==> src/rtl/crc_serial_engine.sv <==
// -----------------------------------------------------------------------------
// crc_serial_engine
//   Bit-serial CRC engine. It accepts one byte at a time and shifts it through
//   the CRC register one bit per enabled clock, so a byte takes 8 cycles.
//   Back-to-back bytes are accepted on the edge of the final shift of the
//   previous byte. When a frame completes (its last byte is absorbed), the
//   next accepted byte automatically restarts from INIT.
//
//   Parameters : CRC_W (2..32), POLY (implicit x^CRC_W term), INIT (seed)
//   Ports      : clk, rst_n (async active-low)
//                enable       - high advances the engine, low stalls everything
//                clr          - synchronous clear to seed, drops any byte in flight
//                in_data[7:0], in_valid, in_last, in_ready - byte handshake
//                crc_out      - CRC register contents (bit-reversed in LSB build)
//                byte_done    - one-cycle pulse after a byte is fully absorbed
//                crc_valid    - crc_out holds a finished frame CRC
//   Build option: define CRC_SERIAL_LSB_FIRST_EN to shift each byte LSB first
//                 and present crc_out bit-reversed.
// -----------------------------------------------------------------------------
module crc_serial_engine #(
    parameter int                 CRC_W = 8,
    parameter logic [CRC_W-1:0]   POLY  = 8'h07,
    parameter logic [CRC_W-1:0]   INIT  = '0
) (
    input  logic              clk,
    input  logic              rst_n,
    input  logic              enable,
    input  logic              clr,
    input  logic [7:0]        in_data,
    input  logic              in_valid,
    input  logic              in_last,
    output logic              in_ready,
    output logic [CRC_W-1:0]  crc_out,
    output logic              byte_done,
    output logic              crc_valid
);

    localparam logic ST_IDLE  = 1'b0;
    localparam logic ST_SHIFT = 1'b1;

    logic             state_r;
    logic [2:0]       count_r;
    logic [7:0]       shreg_r;
    logic             last_r;
    logic             fresh_r;      // next shift starts from INIT (frame restart)
    logic [CRC_W-1:0] crc_r;
    logic             byte_done_r;
    logic             crc_valid_r;

    logic             ready_s;
    logic             accept_s;
    logic             cur_bit_s;
    logic             fb_s;
    logic [CRC_W-1:0] crc_base_s;
    logic [CRC_W-1:0] crc_next_s;

    function automatic logic [CRC_W-1:0] bit_reverse(input logic [CRC_W-1:0] v);
        logic [CRC_W-1:0] r;
        r = '0;
        for (int i = 0; i < CRC_W; i++) begin
            r[i] = v[CRC_W-1-i];
        end
        return r;
    endfunction

    // Handshake, current bit selection and next CRC value.
    always_comb begin
        ready_s = 1'b0;
        if (rst_n && enable && !clr &&
            ((state_r == ST_IDLE) || (count_r == 3'd7))) begin
            ready_s = 1'b1;
        end else begin
            ready_s = 1'b0;
        end
        accept_s = in_valid & ready_s;
`ifdef CRC_SERIAL_LSB_FIRST_EN
        cur_bit_s = shreg_r[count_r];
`else
        cur_bit_s = shreg_r[3'd7 - count_r];
`endif
        // After a completed frame the stale result is still on crc_r; the
        // first shift of the new frame must start from the seed instead.
        if (fresh_r) begin
            crc_base_s = INIT;
        end else begin
            crc_base_s = crc_r;
        end
        fb_s       = crc_base_s[CRC_W-1] ^ cur_bit_s;
        crc_next_s = {crc_base_s[CRC_W-2:0], 1'b0} ^ (fb_s ? POLY : {CRC_W{1'b0}});
    end

    // Engine state: byte capture, bit shifting, done/valid flags.
    always_ff @(posedge clk or negedge rst_n) begin
        if (!rst_n) begin
            state_r     <= ST_IDLE;
            count_r     <= 3'd0;
            shreg_r     <= 8'h00;
            last_r      <= 1'b0;
            fresh_r     <= 1'b0;
            crc_r       <= INIT;
            byte_done_r <= 1'b0;
            crc_valid_r <= 1'b0;
        end else if (clr) begin
            state_r     <= ST_IDLE;
            count_r     <= 3'd0;
            shreg_r     <= 8'h00;
            last_r      <= 1'b0;
            fresh_r     <= 1'b0;
            crc_r       <= INIT;
            byte_done_r <= 1'b0;
            crc_valid_r <= 1'b0;
        end else if (enable) begin
            byte_done_r <= 1'b0;
            case (state_r)
                ST_IDLE: begin
                    if (accept_s) begin
                        state_r     <= ST_SHIFT;
                        count_r     <= 3'd0;
                        shreg_r     <= in_data;
                        last_r      <= in_last;
                        crc_valid_r <= 1'b0;
                    end else begin
                        state_r <= ST_IDLE;
                    end
                end
                ST_SHIFT: begin
                    crc_r   <= crc_next_s;
                    fresh_r <= 1'b0;
                    count_r <= count_r + 3'd1;
                    if (count_r == 3'd7) begin
                        byte_done_r <= 1'b1;
                        crc_valid_r <= last_r;
                        fresh_r     <= last_r;
                        if (accept_s) begin
                            // Count wraps to 0: the new byte starts shifting next cycle.
                            state_r <= ST_SHIFT;
                            shreg_r <= in_data;
                            last_r  <= in_last;
                        end else begin
                            state_r <= ST_IDLE;
                        end
                    end else begin
                        // A result left valid by a back-to-back restart is
                        // overwritten by this shift.
                        crc_valid_r <= 1'b0;
                    end
                end
                default: begin
                    state_r <= ST_IDLE;
                    count_r <= 3'd0;
                end
            endcase
        end else begin
            byte_done_r <= 1'b0;
        end
    end

    assign in_ready  = ready_s;
    assign byte_done = byte_done_r;
    assign crc_valid = crc_valid_r;
`ifdef CRC_SERIAL_LSB_FIRST_EN
    assign crc_out   = bit_reverse(crc_r);
`else
    assign crc_out   = crc_r;
`endif

endmodule

==> config.mk <==
export PLATFORM = ihp-sg13g2
export DESIGN_NAME = crc_serial_engine
export DESIGN_NICKNAME = d
export VERILOG_FILES = /design/src/rtl/crc_serial_engine.sv
export SDC_FILE = /design/constraint.sdc
export NUM_CORES = 1
export LEC_CHECK = 0
export BUFFER_PORTS_ARGS = -buffer_cell sg13g2_buf_4
export CAP_MARGIN = 25
export CORE_AREA = 18 18 81 84
export DETAILED_ROUTE_END_ITERATION = 8
export DIE_AREA = 0 0 99 102
export PLACE_DENSITY = 0.89
export SLEW_MARGIN = 20
export SYNTH_ARGS = -nofsm -noshare
export SYNTH_HDL_FRONTEND = slang
export SYNTH_SLANG_ARGS = --single-unit
==> constraint.sdc <==
create_clock -name clk -period 3.4 [get_ports clk]
set_clock_uncertainty 0.2 [all_clocks]
set_input_delay 0.34 -clock clk [delete_from_list [all_inputs] [get_ports clk]]
set_output_delay 0.34 -clock clk [all_outputs]
set_load 0.01 [all_outputs]
==> reports/results.md, run 1 <==
- complete, no violations — result of the run
- sg13g2_dfrbpq_1 — library cell occupying the most area in the post-synthesis netlist
- 104 nW — leakage power
- 5 — count of cells along the worst register-to-register path
- 4010 µm² — Placeable Area
- 1070 ps — worst path arrival time
- 6.37 — vias per inst
- 0 — number of max-fanout violations in the final report
- 0 — Final Max Tran Viols
- register — Critical Path Source Type
- 0 ps — Total Neg Setup Slack
- sg13g2_dfrbpq_1, sg13g2_o21ai_1, sg13g2_nand3_1, sg13g2_inv_1, sg13g2_nand2_1 — Synth top cells by count
- 878 µm² — area of combinational cells with multiple inputs
- 159 — Post-Place Cells
- 24 — synthesized flop and latch total
- 0 — grt total ovfl
- 200 ps — later-pin clock latency in the skew report
- 24 — Port-buffer cells
- 17.0 µm² — average instance area after synthesis
- 0 — number of tapcells
- 0 — total count of hold-check failures in the final report
- register to output port — type of the setup path with the least slack
- 99 µm — Horiz. Die Dim
- 15.0% — Sw Ratio
- 52.5% — portion of synthesized cell area occupied by the leading cell type
- 622 MHz — max frequency
- 5 — total clock buffers created by CTS
- no — RSZ-0062 raised after global routing
- 1610 ps — final critical-path required period
- 52.5% — sequential share of the synthesized area
- 0 — Antenna Violating Nets Remaining
- 24 — sinks on the clock net
- 0 — post-CTS repair timing setup buffer count
- 146 — synthesized netlist net count
- sg13g2_dfrbpq_1, sg13g2_o21ai_1, sg13g2_nand3_1 — leading cell types by total area after synthesis
- 102 µm — height of the chip
- 0.0000764 W — net switching power
- 18.9% — fraction of final layout cells sized beyond drive strength 1
- 2 — clock buffer depth
- 24 — number of distinct library cells after synthesis
- 60 ps — Clock Pin Slew Worst Setup and Hold Paths
- 10,100 µm² — floorplan die area
- 16.6% — Clk pwr share
- 17 — num rows
- 6.9% — fraction of power consumed by combinational cells
- 24.1 µm — WL/cell
- 0 — post-cts repair resize count
- 15.7% — Area growth syn-to-layout
- 0 — DRC viols
- 6.25% — gr usage total
- 2860 ps — data required time of the critical path
- sg13g2_buf_2 — master cell of the clock root buffer
- 0.000432 W — Internal Power
- output port — element type at the critical path end
- 64.7% — Final Util
- 1,044 — via count
- 0 — ant diodes
- 0 — antenna violations before repair
- 25 — I/O pins
- 8 — critical path fanouts, max
- 199 — number of filler cells placed in the layout
- 132 — Gate Count Post-Synth
- 2 — H-Tree Level Count
- 76.5% — Sequential Power Share
- 1 — count of synthesis-stage warnings from yosys
- sg13g2_dfrbpq_1 — Top FF cell, synth
- 3180 µm — detailed placer's ending HPWL
- 4 — TritonRoute pass-1 iters
- 196 nW/µm² — total power per unit cell area
- 90.7% — max-slew headroom at the worst pin
- 1180 µm² — footprint of the flip-flops and latches
- 3950 µm — wire length reported by the detailed router
- 9 — largest net degree at the start of global routing
- sg13g2_dfrbpq_1 — library cell with the highest instance count after synthesis
- 180 — NumNets Final
- 61 — count of routing violations after the opening detailed-route iteration
- 0 — count of maximum capacitance violations
- 6750 µm — global-route wire length before repair
- primary input to register — path class of the lowest-slack min-delay path
- built — TritonCTS clock tree
- 55.9% — Starting Density
- 164 — number of standard cells in the final layout excluding fillers
- 47.3% — fraction of the cycle the final worst path needs
- 2240 µm² — Synth Cell Area
- 233 ps — actual slew at the worst max-slew pin
- 0 — final count of negative-setup-slack endpoints
- 0 — post-cts hold buffer count
- 2 — cell depth of the worst hold path
- 2.22 mV — peak supply drop
- 0.518 — final estimated routing congestion in global placement
- 1,056 — vias in the first global route
## power by group through the flow
| stage | combinational (W) | clock (W) | sequential [W] |
|---|---|---|---|
| global route | 0.0000392 | 0.0000968 | 0.000388 |
| floorplan | 0.0000188 | 0 | 0.000395 |
| detailed placement | 0.0000349 | 0 | 0.000396 |
| finish | 0.0000352 | 0.0000846 | 0.000389 |
| global placement | 0.0000334 | 0 | 0.000396 |
| CTS | 0.0000351 | 0.0000867 | 0.000389 |
## cell type report
cell class	instances	share of cell area [%]
clock buffer	5	1.75
inverter	12	2.52
multi-input combinational	88	33.9
sequential	24	45.3
timing repair buffer	35	16.5
## cells in the final DEF, fill, tap and decap left out, drive strengths merged
| cell type | n |
|---|---|
| a21o | 2 |
| a21oi | 10 |
| a22oi | 2 |
| and2 | 6 |
| and3 | 1 |
| buf | 40 |
| dfrbpq | 24 |
| inv | 12 |
| mux2 | 1 |
| mux4 | 2 |
| nand2 | 10 |
| nand2b | 2 |
| nand3 | 15 |
| nand3b | 2 |
| nand4 | 1 |
| nor2 | 6 |
| nor2b | 1 |
| nor3 | 7 |
| o21ai | 18 |
| xnor2 | 2 |
## path summary, 6_finish.rpt
path	start	end	slack [ps]
worst max-delay path	count_r[1]	in_ready	1790
worst min-delay path	clr	count_r[1]	80
worst max register to register	count_r[1]	shreg_r[6]	2040
worst min register to register	shreg_r[2]	shreg_r[2]	110
max in group asynchronous	rst_n	byte_done	2560
min in group asynchronous	rst_n	shreg_r[0]	140
## through the flow
step	setup WS (ps)	hold WS, ps	power [W]	cell area [µm²]
6_report	1790	75.5	0.000509	2590
5_1_grt	1690	56.4	0.000524	2590
4_1_cts	1790	66.1	0.000511	2590
3_5_place_dp	1960	91.5	0.000431	2550
3_3_place_gp	2020	88.2	0.000429	2550
2_1_floorplan	2070	76.0	0.000414	2240
## critical path, stage by stage, from the launching register on
cell	delay [ps]
sg13g2_dfrbpq_1	290
sg13g2_nand3_1	230
sg13g2_a21oi_2	140
sg13g2_and2_1	110
sg13g2_buf_4	90
## kinds of logic after synthesis
group / Yosys count / synth area share [%]
XOR/XNOR: 2 / 1.30
multiplexers: 3 / 4.29
AO/OA/AOI/OAI: 32 / 13.7
AND/OR/NAND/NOR: 51 / 19.9
buffers and inverters: 20 / 8.34
flip-flops: 24 / 52.5
## per-layer routing
metal / global-route usage, % / vias to the layer above / wire length (µm)
Metal3: 8.62 / 34 / 1630
Metal5: 0 / - / 0
Metal4: 0.188 / 0 / 188
Metal2: 17.1 / 475 / 2130
Metal1: - / 535 / -
## state kept, by name (all words and copies together) (netlist names)
| name | flops |
|---|---|
| crc_out | 8 |
| shreg_r | 8 |
| byte_done | 1 |
| state_r | 1 |
| crc_valid | 1 |
| fresh_r | 1 |
| last_r | 1 |
| count_r | 3 |
Power figures use the tool's default switching activity.
==> run 2, diff against run 1 <==
- CORE_AREA: 18 18 81 84 -> not set
- CORE_UTILIZATION: not set -> 55
- DIE_AREA: 0 0 99 102 -> not set
- PLACE_DENSITY: 0.89 -> 0.86
- clock period: 3.4 -> 1.5 ns (I/O delays scaled with it)
==> run 2 against run 1 <==
Critical path depth up 3; combinational power rose to 2.8 times the previous value; global-route usage up 0.66 points; critical endpoint is now count_r[1].
==> reports/results.md, run 2 (synthesized netlist as in run 1, its figures left out) <==
- 4390 µm — wire length reported by the detailed router, +11%
- 182 — number of standard cells in the final layout excluding fillers, +11%
- 60 ps — Clock Pin Slew Worst Setup and Hold Paths, about the same
- 24 — Port-buffer cells, unchanged
- dlygate4sd3_1 > buf_4 > a21o_1 > nand2_1 > a22oi_1 > nor2_1 > dlygate4sd3_1 — crit path cell chain
- primary input — Critical Path Source Type
- 0 — Final Max Tran Viols, unchanged
- 58.5% — Starting Density, +2.6 points
- 1330 ps — worst path arrival time, +260 ps
- 1,101 — vias in the first global route, +4.3%
- 0 — total count of hold-check failures in the final report, unchanged
- 96.3% — fraction of the cycle the final worst path needs
- 98.8 µm — height of the chip, -3.1%
- 16 — num rows, -1
- 7090 µm — global-route wire length before repair, +5.1%
- 1,161 — via count, +11%
- 18.1% — fraction of final layout cells sized beyond drive strength 1, -0.77 points
- sg13g2_buf_2 — master cell of the clock root buffer
- 1450 ps — final critical-path required period
- 98.8 µm — Horiz. Die Dim, -0.17%
- 2.81 mV — peak supply drop, +27%
- 9 — largest net degree at the start of global routing, unchanged
- 2 — clock buffer depth, unchanged
- 2360 µm — Metal2 layer wirelength in the final routing, +10%
- 90.8% — max-slew headroom at the worst pin, +0.12 points
- primary input to register — path class of the lowest-slack min-delay path
- 692 MHz — max frequency
- 26.6% — Area growth syn-to-layout
- 6.90% — gr usage total, +0.66 points
- 198 — NumNets Final, +10%
- primary input to register — type of the setup path with the least slack
- register — element type at the critical path end
- built — TritonCTS clock tree
- 25 — I/O pins, unchanged
- 3190 µm — detailed placer's ending HPWL, +0.17%
- 200 ps — later-pin clock latency in the skew report, about the same
- 1180 µm² — footprint of the flip-flops and latches, +0.31%
- sg13g2_buf_4, sg13g2_dfrbpq_1, sg13g2_o21ai_1 — most frequent cells in the layout
- 1680 µm — Routed Metal3 length, +2.9%
- 24.1 µm — WL/cell, +0.17%
- 329 µm — routed wire length on Metal4, +75%
- sg13g2_buf_4 — most common cell after layout, fill and taps aside
- 0 — Antenna Violating Nets Remaining, unchanged
- 0 — number of max-fanout violations in the final report, unchanged
- 0 — final count of negative-setup-slack endpoints, unchanged
- sg13g2_dlygate4sd3_1 — slowest CP cell
- 0.492 — final estimated routing congestion in global placement, -5.0%
- 1390 ps — data required time of the critical path, -1470 ps
- 160 — Post-Place Cells, +0.63%
- 0 ps — Total Neg Setup Slack, unchanged
- 5 — total clock buffers created by CTS, unchanged
- 0 — ant diodes, unchanged
- 413 nW/µm² — total power per unit cell area, +110%
- no — RSZ-0062 raised after global routing
- 0 — number of tapcells, unchanged
- 878 µm² — area of combinational cells with multiple inputs, unchanged
- 6.38 — vias per inst, +0.21%
- 2 — H-Tree Level Count, unchanged
- 9770 µm² — floorplan die area, -3.3%
- sg13g2_dlygate4sd3_1 — Top cell by count, worst path
- 230 ps — actual slew at the worst max-slew pin, -3.10 ps
- 99 — count of routing violations after the opening detailed-route iteration, +62%
- 24 — sinks on the clock net, unchanged
- 370 ps — delay of the slowest cell on the worst path, +80 ps
- complete, no violations — result of the run
- 4 — TritonRoute pass-1 iters, unchanged
- 0 — grt total ovfl, unchanged
- 3830 µm² — Placeable Area, -4.4%
- 0 — DRC viols, unchanged
- 0 — count of maximum capacitance violations, unchanged
- 8 — critical path fanouts, max, unchanged
- 159 — number of filler cells placed in the layout, -20%
- 83.9 nW — leakage power, -19%
- 0 — antenna violations before repair, unchanged
run 2: cell types whose count changed in the layout (fill, tap and decap cells not counted), sizes merged:
cell and delta:
dlygate4sd3 +12, buf +6
run 2: area by class of cell:
class                      count  share of cell area [%]
clock buffer                   5                    1.60
inverter                      12                    2.30
multi-input combinational     88                    31.0
sequential                    24                    41.6
timing repair buffer          53                    23.5
run 2: power breakdown:
group | switching (W) | internal, W
clock network | 0.000122 | 0.0000667
logic | 0.0000453 | 0.0000540
registers | 0.00000806 | 0.000875
total | 0.000176 | 0.000996
run 2: layer usage:
metal / share of wire [%] / GRT usage [%] / vias to the layer above
Metal1: - / - / 576
Metal2: 54 / 20.5 / 513
Metal3: 38 / 8.59 / 70
Metal4: 7.5 / 0.154 / 2
Metal5: 0.75 / 0 / -
run 2: stage by stage:
step           setup slack (ps)  power, W  cell area (µm²)  hold slack (ps)  util, %
2_1_floorplan               354  0.000938             2240             47.0        -
3_3_place_gp                279  0.000975             2550             93.5     66.7
3_5_place_dp                205  0.000978             2550             94.4     66.7
4_1_cts                    75.5   0.00118             2800             8.07     73.0
5_1_grt                    16.2   0.00122             2840             16.5     74.0
6_report                   54.8   0.00117             2840             28.5     74.0
run 2: final timing paths:
kind | cells after the start | from | slack, ps | to
min in group asynchronous | 2 | rst_n | 330 | fresh_r
hold / removal | 4 | in_valid | 30 | last_r
setup / recovery | 7 | rst_n | 50 | count_r[1]
hold reg to reg | 2 | shreg_r[2] | 120 | shreg_r[2]
max in group asynchronous | 4 | rst_n | 270 | shreg_r[1]
setup reg to reg | 6 | count_r[0] | 90 | count_r[1]
run 2: timing repair:
action,in CTS,in global routing
setup buffers,0,5
setup endpoints to repair,0,1
hold endpoints to repair,15,0
resized for setup,0,2
hold buffers,12,0
run 2: critical path: cells and delay by family:
family,cells,cell delay (ps)
buf+inv,3,840
compound gates,2,230
simple gates,2,110
==> run 3, diff against run 2 <==
--- a/config.mk
+++ b/config.mk
@@ -8,7 +8,9 @@
 export BUFFER_PORTS_ARGS = -buffer_cell sg13g2_buf_4
 export CAP_MARGIN = 25
-export CORE_UTILIZATION = 55
+export CORE_UTILIZATION = 56
+export CTS_BUF_LIST = sg13g2_buf_4
 export DETAILED_ROUTE_END_ITERATION = 8
-export PLACE_DENSITY = 0.86
+export PLACE_DENSITY = 0.87
+export RECOVER_POWER = 25
 export SLEW_MARGIN = 20
 export SYNTH_ARGS = -nofsm -noshare
==> constraint.sdc (replaced) <==
create_clock -name clk -period 1.5 [get_ports clk]
set_clock_uncertainty 0.2 [all_clocks]
set_input_delay 0.15 -clock clk [delete_from_list [all_inputs] [get_ports clk]]
set_output_delay 0.15 -clock clk [all_outputs]
set_load 0.005 [all_outputs]
==> run 3 against run 2 <==
Utilization fell by 0.39 points; worst hold slack worse by 3.0 ps; first-iteration DRC count shrank 56%; non-clock buffer count down 7; final cell count shrank 3.8%; maximum frequency increased by 2.7%; die area fell by 1.2%; global-route usage down 0.37 points; final area down 1.3%; critical path type is now register to output port; largest cell class unchanged; largest power group unchanged; highest routed layer is now Metal4.
==> reports/results.md, run 3 (synthesized netlist as in run 1, its figures left out) <==
- Metal2 — busiest layer in global routing
- 58.9% — Starting Density, +0.45 points
- 190 ps — later-pin clock latency in the skew report, about the same
- 83.2 nW — leakage power, -0.81%
- 0 — final count of negative-setup-slack endpoints, unchanged
- 4 — TritonRoute pass-1 iters, unchanged
- 24.9% — Area growth syn-to-layout
- primary input to register — path class of the lowest-slack min-delay path
- 238 ps — actual slew at the worst max-slew pin, +8.07 ps
- 0 — number of max-fanout violations in the final report, unchanged
- 0 — antenna violations before repair, unchanged
- 191 — NumNets Final, -3.5%
- 0 — Final Max Tran Viols, unchanged
- 280 ps — delay of the slowest cell on the worst path, -90 ps
- 24 — Port-buffer cells, unchanged
- 0 — ant diodes, unchanged
- 6650 µm — global-route wire length before repair, -6.2%
- 93.4 ps — minimum setup slack in the final design, +38.6 ps
- 2 — H-Tree Level Count, unchanged
- 90.5% — max-slew headroom at the worst pin, -0.32 points
- 40 ps — Clock Pin Slew Worst Setup and Hold Paths, -20 ps
- sg13g2_dfrbpq_1, sg13g2_buf_4, sg13g2_o21ai_1 — most frequent cells in the layout
- 23.4 µm — WL/cell, -3.1%
- 0 — grt total ovfl, unchanged
- 16 — num rows, unchanged
- sg13g2_dfrbpq_1 — most common cell after layout, fill and taps aside
- 0% — GR Metal4 Demand/Resource, -0.15 points
- 0 — Antenna Violating Nets Remaining, unchanged
- 1150 ps — data required time of the critical path, -240 ps
- 1,064 — vias in the first global route, -3.4%
- 8.90% — GR Metal3 Demand/Resource, +0.31 points
- register — Critical Path Source Type
- output port — element type at the critical path end
- 711 MHz — max frequency, +2.7%
- 0 — number of tapcells, unchanged
- 0 — post-cts repair resize count, unchanged
- 44 — count of routing violations after the opening detailed-route iteration, -56%
- 1180 µm² — footprint of the flip-flops and latches, -0.31%
- 6.54% — gr usage total, -0.37 points
- 98.3 µm — height of the chip, -0.58%
- 1060 ps — worst path arrival time, -270 ps
- 9 — largest net degree at the start of global routing, unchanged
- 6 — critical path fanouts, max, -2
- 12.0% — fraction of final layout cells sized beyond drive strength 1, -6.1 points
- 0.00123 W — total power, +5.4%
- 5 — total clock buffers created by CTS, unchanged
- 4100 µm — wire length reported by the detailed router, -6.8%
- sg13g2_buf_4 — master cell of the clock root buffer
- 3040 µm — detailed placer's ending HPWL, -4.9%
- 0 — total count of hold-check failures in the final report, unchanged
- 1410 ps — final critical-path required period, -38.6 ps
- 5.95 — vias per inst, -6.7%
- 3800 µm² — Placeable Area, -0.76%
- nand3_1 > a21oi_2 > and2_1 > buf_4 — crit path cell chain
- 98.3 µm — Horiz. Die Dim, -0.58%
- 0 — post-CTS repair timing setup buffer count, unchanged
- 441 nW/µm² — total power per unit cell area, +6.8%
- 0 — DRC viols, unchanged
- 1,042 — via count, -10%
- 0 ps — Total Neg Setup Slack, unchanged
- 9650 µm² — floorplan die area, -1.2%
- complete, no violations — result of the run
- 2 — clock buffer depth, unchanged
- 0.502 — final estimated routing congestion in global placement, +1.9%
- 93.8% — fraction of the cycle the final worst path needs, -2.6 points
- 24 — sinks on the clock net, unchanged
- sg13g2_dfrbpq_1 — slowest CP cell
- 18.5% — grt Metal2 use, -2.0 points
- built — TritonCTS clock tree
- 155 — number of filler cells placed in the layout, -2.5%
- 878 µm² — area of combinational cells with multiple inputs, unchanged
- 181 ps — post-placement setup slack, -24.1 ps
- 25 — I/O pins, unchanged
- 0 — count of maximum capacitance violations, unchanged
- 4.37 mV — peak supply drop, +55%
- register to output port — type of the setup path with the least slack
- no — RSZ-0062 raised after global routing
## run 3: cell count changes in the layout (fill, tap and decap cells not counted), sizes merged
cell / change
dlygate4sd3: -1
dlygate4sd2: +10
buf: -16
## run 3: layer usage
metal,vias up,wire [µm]
Metal5,-,0
Metal4,0,136
Metal2,462,2410
Metal1,560,-
Metal3,20,1550
## run 3: worst max-delay path, delay by kind of cell (launching register included)
| kind | cells | cell delay [ps] |
|---|---|---|
| AND/OR/NAND/NOR | 2 | 360 |
| flip-flops | 1 | 280 |
| AO/OA/AOI/OAI | 1 | 140 |
| buffers and inverters | 1 | 90 |
## run 3: final timing paths
path                            start    endpoint  slack, ps  cells past startpoint
max                        count_r[0]    in_ready         90                      4
min                            enable  count_r[1]         30                      4
min reg2reg                shreg_r[2]  shreg_r[2]        100                      2
max reg2reg                count_r[0]  shreg_r[7]        120                      5
min in group asynchronous       rst_n  shreg_r[7]        330                      2
max in group asynchronous       rst_n  crc_out[6]        210                      4
## run 3: stage by stage
| stage | hold WS [ps] | instance area (µm²) | utilization [%] | std cells |
|---|---|---|---|---|
| after CTS | 21.1 | 2800 | 73.6 | 175 |
| after floorplan | 47.0 | 2240 | - | 132 |
| final | 25.5 | 2800 | 73.6 | 175 |
| after global placement | 89.3 | 2550 | 67.0 | 159 |
| after detailed placement | 90.6 | 2550 | 67.0 | 159 |
| after global routing | 40.2 | 2800 | 73.6 | 175 |
## run 3: cell type report
| cell class | count | share of cell area, % |
|---|---|---|
| flip-flops and latches | 24 | 42.0 |
| multi-input cells | 88 | 31.4 |
| repair buffers | 46 | 21.7 |
| clock buffers | 5 | 2.59 |
| inverters | 12 | 2.33 |
## run 3: what timing repair did
| item | 4_1_cts | 5_1_grt |
|---|---|---|
| hold buffers | 11 | 0 |
| hold endpoints to repair | 13 | 0 |
| setup endpoints to repair | 0 | 1 |
## run 3: power by group
group,switching (W),total [W],internal [W]
Sequential,0.00000719,0.000887,0.000880
Combinational,0.0000443,0.0000977,0.0000534
Clock,0.000127,0.000250,0.000123
Total,0.000179,0.00123,0.00106
